**config.mk**
```make
export PLATFORM = ihp-sg13g2
export DESIGN_NAME = ber_checker_ref_delay_line
export DESIGN_NICKNAME = d
export VERILOG_FILES = /design/src/rtl/ber_checker_ref_delay_line.sv
export SDC_FILE = /design/constraint.sdc
export NUM_CORES = 1
export LEC_CHECK = 0
export BUFFER_PORTS_ARGS = -buffer_cell sg13g2_buf_2
export CORE_UTILIZATION = 40
export DETAILED_ROUTE_END_ITERATION = 8
export GPL_ROUTABILITY_DRIVEN = 0
export GPL_TIMING_DRIVEN = 0
export PLACE_DENSITY = 0.67
export REMOVE_ABC_BUFFERS = 1
export SKIP_CTS_REPAIR_TIMING = 1
export SYNTH_ARGS = -nofsm -noshare
export SYNTH_HDL_FRONTEND = slang
export SYNTH_SLANG_ARGS = --single-unit
```
**constraint.sdc**
```tcl
create_clock -name clk -period 12.2 [get_ports clk]
set_input_delay 1.22 -clock clk [delete_from_list [all_inputs] [get_ports clk]]
set_output_delay 1.22 -clock clk [all_outputs]
set_load 0.01 [all_outputs]
```
**src/rtl/ber_checker_ref_delay_line.sv**
```systemverilog
// Reference bit history with a selectable tap; tap 0 is the live input bit,
// tap k is the bit presented k enabled shifts earlier.
module ber_checker_ref_delay_line #(
  parameter int DEPTH    = 512,
  parameter int SEL_BITS = $clog2(DEPTH)
) (
  input  logic                clk,
  input  logic                reset,
  input  logic                en_i,
  input  logic                din_i,
  input  logic [SEL_BITS-1:0] sel_i,
  output logic                tap_o
);

  // Tap DEPTH-1 is the oldest reachable bit, so DEPTH-1 stored bits suffice.
  logic [DEPTH-2:0] hist_q;
  logic [DEPTH-2:0] hist_d;
  logic [DEPTH-1:0] taps;

  always_comb begin
    hist_d = hist_q;
    if (en_i) begin
      hist_d = {hist_q[DEPTH-3:0], din_i};
    end
  end

  always_ff @(posedge clk or posedge reset) begin
    if (reset) begin
      hist_q <= '0;
    end else begin
      hist_q <= hist_d;
    end
  end

  assign taps  = {hist_q, din_i};
  assign tap_o = taps[sel_i];

endmodule

```
# After elaboration in Yosys (flattened, before gate mapping)
# Index checks and enable logic that the tools add are counted.
[word_totals]
ff_bits = 511
in_bits = 13
out_inout_bits = 1
word_cells = 4
[op_classes]
order_cmp = 1
mux = 2
[ops]
columns = ["op", "n"]
rows = [
  ["$lt A9 B10 Y1 const B", 1],
  ["$bmux W1 S9", 1],
  ["$mux W1", 1],
]

# Logic depth before layout (Yosys ltp)
# Gate-level depths: netlist (run 1).
[logic_depth]
ltp_word = 2
mapped_depth = 10
depth_no_buf = 7

# Worst setup path after synthesis (run 1)
# No wires, ideal clock.
[synth_timing]
path_kind = "input to output"
from = "input port sel_i[1]"
to = "output port tap_o"
arrival_ns = 2.309
required_time_ns = 10.980
slack_ns = 8.671
path_stages = 8
path_buffers = 2
path_cell_list = "buf_8 > buf_8 > mux4_1 > mux4_1 > and2_1 > or4_1 > a221oi_1 > nor4_2"
[synth_between]
elab_chain_cells = 2
[synth_lines]
columns = ["element", "line_no", "source"]
rows = [
  ["start, declared", "11", "input logic [SEL_BITS-1:0] sel_i,"],
  ["$bmux W1 S9", "36", "assign tap_o = taps[sel_i];"],
  ["$mux W1 (not written as such)", "36", ""],
  ["end, declared", "12", "output logic tap_o"],
]
# Every way passes these cells. The select of a mux whose other input is x is not followed.

# Worst setup path in the final report (run 1)
[layout_timing]
from = "input port sel_i[2]"
to = "output port tap_o"
# The elaborated chain is that of the path after synthesis.

==> impl_metrics.py, run 1 <==
metrics = {
    "die": {
        "die_x_um": 362.3,
        "row_count": 86,
        "taps": 0,
        "num_io_pins": 14,
        "chipHeight_um": 362.3,
        "start_util_pct": 40.32,
        "core-area_um2": 106300,
        "dieArea_um2": 131200,
    },
    "final_layout": {
        "nFillCells": 5740,
        "top_register": "hist_q",
        "final_cells": 1690,
        "antenna_cells": 0,
        "layout_commonest_cell": "mux2_1",
        "nNetsFinal": 1704,
        "multi_input_area_um2": 16210,
        "reg_top3": "hist_q: 511 flops",
        "drive_gt1_share_pct": 6.154,
        "mostFrequentLayoutCells": "549 x mux2_1, 511 x dfrbpq_1, 241 x buf_1, 121 x mux4_1, 81 x buf_16",
        "seq_area_um2": 25030,
        "largest_register_ff_count": 511,
        "design_area_um2": 46850,
        "syn_to_final_growth_pct": 9.352,
    },
    "placement": {
        "dp.final_hpwl_um": 50040,
        "port_buffers": 13,
        "place_area_um2": 43170,
        "dp.cells": 1608,
        "dp_slack_ps": 6672,
    },
    "pwr": {
        "combPwrFrac_pct": 5.3,
        "switching_power_mw": 0.6045,
        "seqPwrFrac_pct": 58.3,
        "p_per_area_nw_per_um2": 85.73,
        "clkPwrFrac_pct": 36.3,
        "switching_share_pct": 15.05,
        "p_int_mw": 3.408,
        "peakVddDrop_mv": 1.249,
        "p_leak_nw": 4065,
    },
    "clock_network": {
        "cts_tree": "built",
        "h-tree-depth": 4,
        "numCtsBuffers": 81,
        "clk_latency_ps": 320,
        "path_clk_slew_ps": 20,
        "cts-root-buf": "buf_16",
        "clock_path_buffers": 3,
        "cts_sinks": 511,
    },
    "sta": {
        "finalCriticalPeriod_ps": 5464,
        "fanout_violations": 1,
        "finalSetupTns_ps": 0,
        "slew_viol_final": 0,
        "slew-limit-headroom_pct": 78.65,
        "fmax_ghz": 0.1830,
        "rsz0062_at_grt": "no",
        "whs_ps": 321.3,
        "final_hold_viol_count": 0,
        "fin_crit_sh_pct": 44.79,
        "setup-violations-final": 0,
        "tightest_slew_ps": 535.4,
        "worst_slack_ps": 6736,
        "fin_worst_skew_ps": 5.956,
    },
    "drt": {
        "post_drt_wl_per_cell_um": 41.03,
        "vias_per_cell": 7.687,
        "firstDrtPassIters": 4,
        "drtIter0Drc": 454,
        "routed_wirelength_um": 69350,
        "route.detailed.drc": 0,
        "via_count": 12990,
        "ant_nets": 0,
    },
    "grt": {
        "antenna_found_initial": 0,
        "grt_pass1_vias": 14550,
        "grt_pass1_wl_um": 107400,
        "overflow": 0,
        "grt_usage_pct": 6.878,
        "grt_start_max_net_pins": 17,
    },
    "status": {
        "status": "complete, but fails checks",
        "failed_checks": "max-fanout violations",
    },
    "synth": {
        "synth_comb_area_leader": "multiplexers",
        "synth_compound_area_share_pct": 1.667,
        "syn_area_um2": 42840,
        "muxShareOfSynthArea_pct": 34.01,
        "yosys_warnings": 1,
        "synth_top_area_share_pct": 58.44,
        "synth_simple_gate_area_share_pct": 2.164,
        "ys_ff_latch": 511,
        "ys_types": 32,
        "syn_inst": 1467,
        "synthTopCellsByArea": "dfrbpq_1 58%, mux2_1 23%, mux4_1 11%",
        "yosysSeqAreaShare_pct": 58.44,
        "avgSynthCellArea_um2": 29.20,
        "synth_xor_area_share_pct": 0,
        "synth_top_area_cell": "dfrbpq_1",
    },
    "critical_path": {
        "critical_path_buf_inv_count": 6,
        "start_kind": "input port",
        "crit_family": "buffers and inverters",
        "worst_path_max_delay_cell": "nor4_1",
        "criticalPathCategory": "in2out",
        "arrival_ps": 4240,
        "cpMostUsedCell": "buf_1",
        "cp_max_fo": 8,
        "required_ps": 10980,
        "max_stage_delay_ps": 460,
        "end_kind": "output port",
        "crit_chain": "buf_2, buf_1, buf_1, buf_1, buf_1, mux4_1, mux4_1, o21ai_1, nor4_1, nor4_1, nor4_2, buf_2",
    },
    "hold_path": {
        "hold_path.class": "reg2reg",
    },
    "flow_run": {
        "cap_violations": 0,
    },
}
-- logic make-up (layout without fill, tap and decap cells) --
group | Yosys count | count (layout)
AOI/OAI and AO/OA | 63 | 63
buffers and inverters | 122 | 345
and+or+nand+nor | 101 | 101
DFF | 511 | 511
muxes | 670 | 670
-- cell type report --
| class | count | area share, % |
|---|---|---|
| clock buffer | 81 | 7.843 |
| clock inverter | 1 | 0.01162 |
| inverter | 9 | 0.1123 |
| multi-input combinational | 834 | 34.61 |
| sequential | 511 | 53.44 |
| timing repair buffer | 254 | 3.985 |
-- cell usage after synthesis --
| master | n |
|---|---|
| mux2_1 | 549 |
| dfrbpq_1 | 511 |
| mux4_1 | 121 |
| buf_1 | 45 |
| buf_2 | 28 |
| a22oi_1 | 22 |
| a221oi_1 | 19 |
| buf_8 | 18 |
| nor2_1 | 18 |
| buf_4 | 15 |
| o21ai_1 | 13 |
| nand2_1 | 12 |
| nand2b_1 | 12 |
| and2_1 | 10 |
| nand3_1 | 10 |
| nor2b_1 | 10 |
| a21oi_1 | 9 |
| buf_16 | 7 |
| inv_1 | 7 |
| nand4_1 | 6 |
| nor3_1 | 5 |
| nor4_1 | 4 |
| nand2_2 | 3 |
| inv_2 | 2 |
| nor2_2 | 2 |
| nor2b_2 | 2 |
| or2_1 | 2 |
| and3_1 | 1 |
| and4_1 | 1 |
| nand3b_1 | 1 |
| nor4_2 | 1 |
| or4_1 | 1 |
-- metal layers --
layer | track usage, % | wire length [µm]
Metal3 | 12.03 | 34050
Metal5 | 0 | 33
Metal4 | 0.02248 | 863
Metal2 | 15.75 | 34400
-- path summary, 6_finish.rpt --
kind / start / end / slack (ps) / depth (start not counted)
setup / recovery: sel_i[2] / tap_o / 6740 / 12
hold / removal: hist_q[510] / hist_q[510] / 320 / 1
setup reg to reg: hist_q[382] / hist_q[382] / 11710 / 1
hold reg to reg: hist_q[510] / hist_q[510] / 320 / 1
max in group asynchronous: reset / hist_q[165] / 9750 / 7
min in group asynchronous: reset / hist_q[294] / 1560 / 4
-- power by group through the flow --
stage / Clock (mW) / Combinational [mW] / Sequential, mW
finish: 1.46 / 0.213 / 2.34
global route: 1.53 / 0.227 / 2.35
CTS: 1.47 / 0.215 / 2.34
detailed placement: 0 / 0.215 / 2.36
global placement: 0 / 0.348 / 2.44
floorplan: 0 / 0.129 / 2.41
-- stage by stage --
stage                     util, %  total power [mW]
after floorplan                 -             2.543
after global placement      38.98             2.789
after detailed placement    40.62             2.576
after CTS                   44.09             4.026
after global routing        44.09             4.099
final                       44.09             4.016
Power figures use the tool's default switching activity.
==> run 2: changes to the inputs <==
--- a/config.mk
+++ b/config.mk
@@ -5,12 +5,13 @@
 export SDC_FILE = /design/constraint.sdc
 export NUM_CORES = 1
 export LEC_CHECK = 0
+export ABC_AREA = 1
 export BUFFER_PORTS_ARGS = -buffer_cell sg13g2_buf_2
 export CORE_UTILIZATION = 40
 export DETAILED_ROUTE_END_ITERATION = 8
 export GPL_ROUTABILITY_DRIVEN = 0
 export GPL_TIMING_DRIVEN = 0
-export PLACE_DENSITY = 0.67
+export PLACE_DENSITY = 0.66
 export REMOVE_ABC_BUFFERS = 1
 export SKIP_CTS_REPAIR_TIMING = 1
 export SYNTH_ARGS = -nofsm -noshare
==> constraint.sdc (replaced) <==
create_clock -name clk -period 5.42 [get_ports clk]
set_input_delay 0.542 -clock clk [delete_from_list [all_inputs] [get_ports clk]]
set_output_delay 0.542 -clock clk [all_outputs]
set_load 0.01 [all_outputs]
==> impl_metrics.py, run 2 <==
metrics = {
    "placement": {
        "port_buffers": 13,
        "place_area_um2": 46940,
        "dp.final_hpwl_um": 64030,
    },
    "synth": {
        "yosys_warnings": 1,
        "synth_top_area_share_pct": 53.40,
        "yosysSeqAreaShare_pct": 53.40,
        "ys_top_cells_by_count": "803 x nand2_1, 511 x dfrbpq_1, 451 x o21ai_1",
        "ys_types": 17,
        "syn_area_um2": 46880,
        "ys_ff_latch": 511,
        "synthTopCellsByArea": "dfrbpq_1 53%, nand2_1 12%, o21ai_1 8.7%",
        "synth_top_area_cell": "dfrbpq_1",
        "syn_inst": 3054,
        "avgSynthCellArea_um2": 15.35,
        "yosysMostFrequentCell": "nand2_1",
        "synth_flop_cell": "dfrbpq_1",
    },
    "critical_path": {
        "end_kind": "output port",
        "criticalPathCategory": "in2out",
        "required_ps": 4880,
        "cp_max_fo": 8,
        "start_kind": "input port",
        "arrival_ps": 3580,
    },
    "clock_network": {
        "cts-root-buf": "buf_16",
        "path_clk_slew_ps": 20,
        "clk_latency_ps": 320,
        "cts_tree": "built",
        "h-tree-depth": 4,
        "clock_path_buffers": 3,
        "cts_sinks": 511,
        "numCtsBuffers": 81,
    },
    "pwr": {
        "p_total_mw": 10.57,
        "p_leak_nw": 4372,
        "clkPwrFrac_pct": 31.1,
        "combPwrFrac_pct": 10.0,
        "seqPwrFrac_pct": 58.9,
        "switching_power_mw": 2.012,
        "p_int_mw": 8.557,
        "switching_share_pct": 19.03,
        "p_per_area_nw_per_um2": 208.9,
        "peakVddDrop_mv": 6.666,
    },
    "grt": {
        "overflow": 0,
        "antenna_found_initial": 0,
        "grt_usage_pct": 8.009,
        "grt_pass1_vias": 20670,
        "grt_pass1_wl_um": 137900,
        "grt_start_max_net_pins": 17,
    },
    "die": {
        "start_util_pct": 40.32,
        "num_io_pins": 14,
        "row_count": 90,
        "chipHeight_um": 377.3,
        "taps": 0,
        "core-area_um2": 116300,
        "die_x_um": 377.3,
        "dieArea_um2": 142400,
    },
    "drt": {
        "drt-metal2-wl_um": 44790,
        "via_count": 20880,
        "wl_metal3_um": 39370,
        "vias_per_cell": 6.230,
        "firstDrtPassIters": 7,
        "route.detailed.drc": 0,
        "post_drt_wl_per_cell_um": 26.36,
        "ant_nets": 0,
        "routed_wirelength_um": 88370,
        "drtIter0Drc": 1044,
        "wl_metal4_um": 4173,
    },
    "status": {
        "failed_checks": "max-fanout violations",
        "status": "complete, but fails checks",
    },
    "sta": {
        "rsz0062_at_grt": "no",
        "finalSetupTns_ps": 0,
        "setup-violations-final": 0,
        "slew-limit-headroom_pct": 82.26,
        "finalCriticalPeriod_ps": 4123,
        "fin_crit_sh_pct": 76.07,
        "whs_ps": 279.3,
        "fin_worst_skew_ps": 8.587,
        "tightest_slew_ps": 444.9,
        "fmax_ghz": 0.2425,
        "fanout_violations": 1,
        "final_hold_viol_count": 0,
        "slew_viol_final": 0,
    },
    "final_layout": {
        "largest_register_ff_count": 511,
        "multi_input_area_um2": 16620,
        "utilization_pct": 43.54,
        "syn_to_final_growth_pct": 7.993,
        "nNetsFinal": 3366,
        "reg_top3": "hist_q: 511 flops",
        "mostFrequentLayoutCells": "803 x nand2_1, 511 x dfrbpq_1, 451 x o21ai_1, 423 x buf_1, 405 x nand3_1",
        "seq_area_um2": 25030,
        "layout_commonest_cell": "nand2_1",
        "nFillCells": 7013,
        "top_register": "hist_q",
        "antenna_cells": 0,
        "design_area_um2": 50620,
        "drive_gt1_share_pct": 2.953,
    },
    "flow_run": {
        "cap_violations": 0,
    },
    "hold_path": {
        "hold_path.class": "reg2reg",
    },
}
run 2: cell types whose count changed in the layout (fill, tap and decap cells not counted), sizes merged, moves of 125 or more:
cell   change
a21oi    +125
buf      +182
inv      +374
mux2     -481
nand2    +789
nand3    +395
o21ai    +438
run 2: logic make-up (layout without fill, tap and decap cells):
kind of cell / Yosys count / in the layout / share of synthesized area [%]
AOI/OAI and AO/OA: 585 / 585 / 11.32
buffers and inverters: 603 / 901 / 11.14
DFF: 511 / 511 / 53.40
muxes: 68 / 68 / 2.632
and+or+nand+nor: 1287 / 1287 / 21.51
run 2: worst paths after layout:
path	from	endpoint	slack, ps	depth (start not counted)
min	hist_q[124]	hist_q[125]	280	2
max	sel_i[1]	tap_o	1300	20
max in group asynchronous	reset	hist_q[353]	3710	7
min in group asynchronous	reset	hist_q[463]	870	4
max reg2reg	hist_q[62]	hist_q[63]	4930	2
min reg2reg	hist_q[124]	hist_q[125]	280	2
run 2: layout make-up:
| cell class | count | area share (%) |
|---|---|---|
| multi-input combinational | 1940 | 32.84 |
| clock inverter | 1 | 0.01075 |
| inverter | 383 | 4.147 |
| sequential | 511 | 49.45 |
| timing repair buffer | 436 | 6.297 |
| clock buffer | 81 | 7.258 |
run 2: power groups by stage:
stage	Sequential [mW]	Clock, mW	Combinational (mW)
6_report	6.23	3.29	1.05
2_1_floorplan	6.37	0	0.690
3_3_place_gp	6.53	0	1.17
3_5_place_dp	6.26	0	1.04
5_1_grt	6.28	3.44	1.20
4_1_cts	6.23	3.30	1.05
run 2: critical path, cell delays in order:
cell and delay, ps:
buf_2 50, buf_1 190, buf_1 290, buf_1 250, buf_1 210, buf_1 220, inv_4 40, buf_1 210
buf_1 230, buf_1 280, nand3_1 110, nand3_1 90, nand3_1 60, nand3_1 210, nand3_1 100, nand2_1 160
nand2_1 70, nand3_1 70, nand2_1 80, buf_2 100
run 2: through the flow:
stage	setup WS (ps)	cells
3_3_place_gp	-7592	2847
3_5_place_dp	1172	3270
6_report	1297	3352
4_1_cts	1161	3352
5_1_grt	969.1	3352
2_1_floorplan	-3911	2834
run 2: per-layer routing:
metal / GRT usage, % / share of wire, % / up-vias
Metal1: - / - / 10860
Metal2: 19.47 / 51 / 9491
Metal3: 12.91 / 45 / 524
Metal4: 0.2801 / 4.7 / 4
Metal5: 0 / 0.032 / -
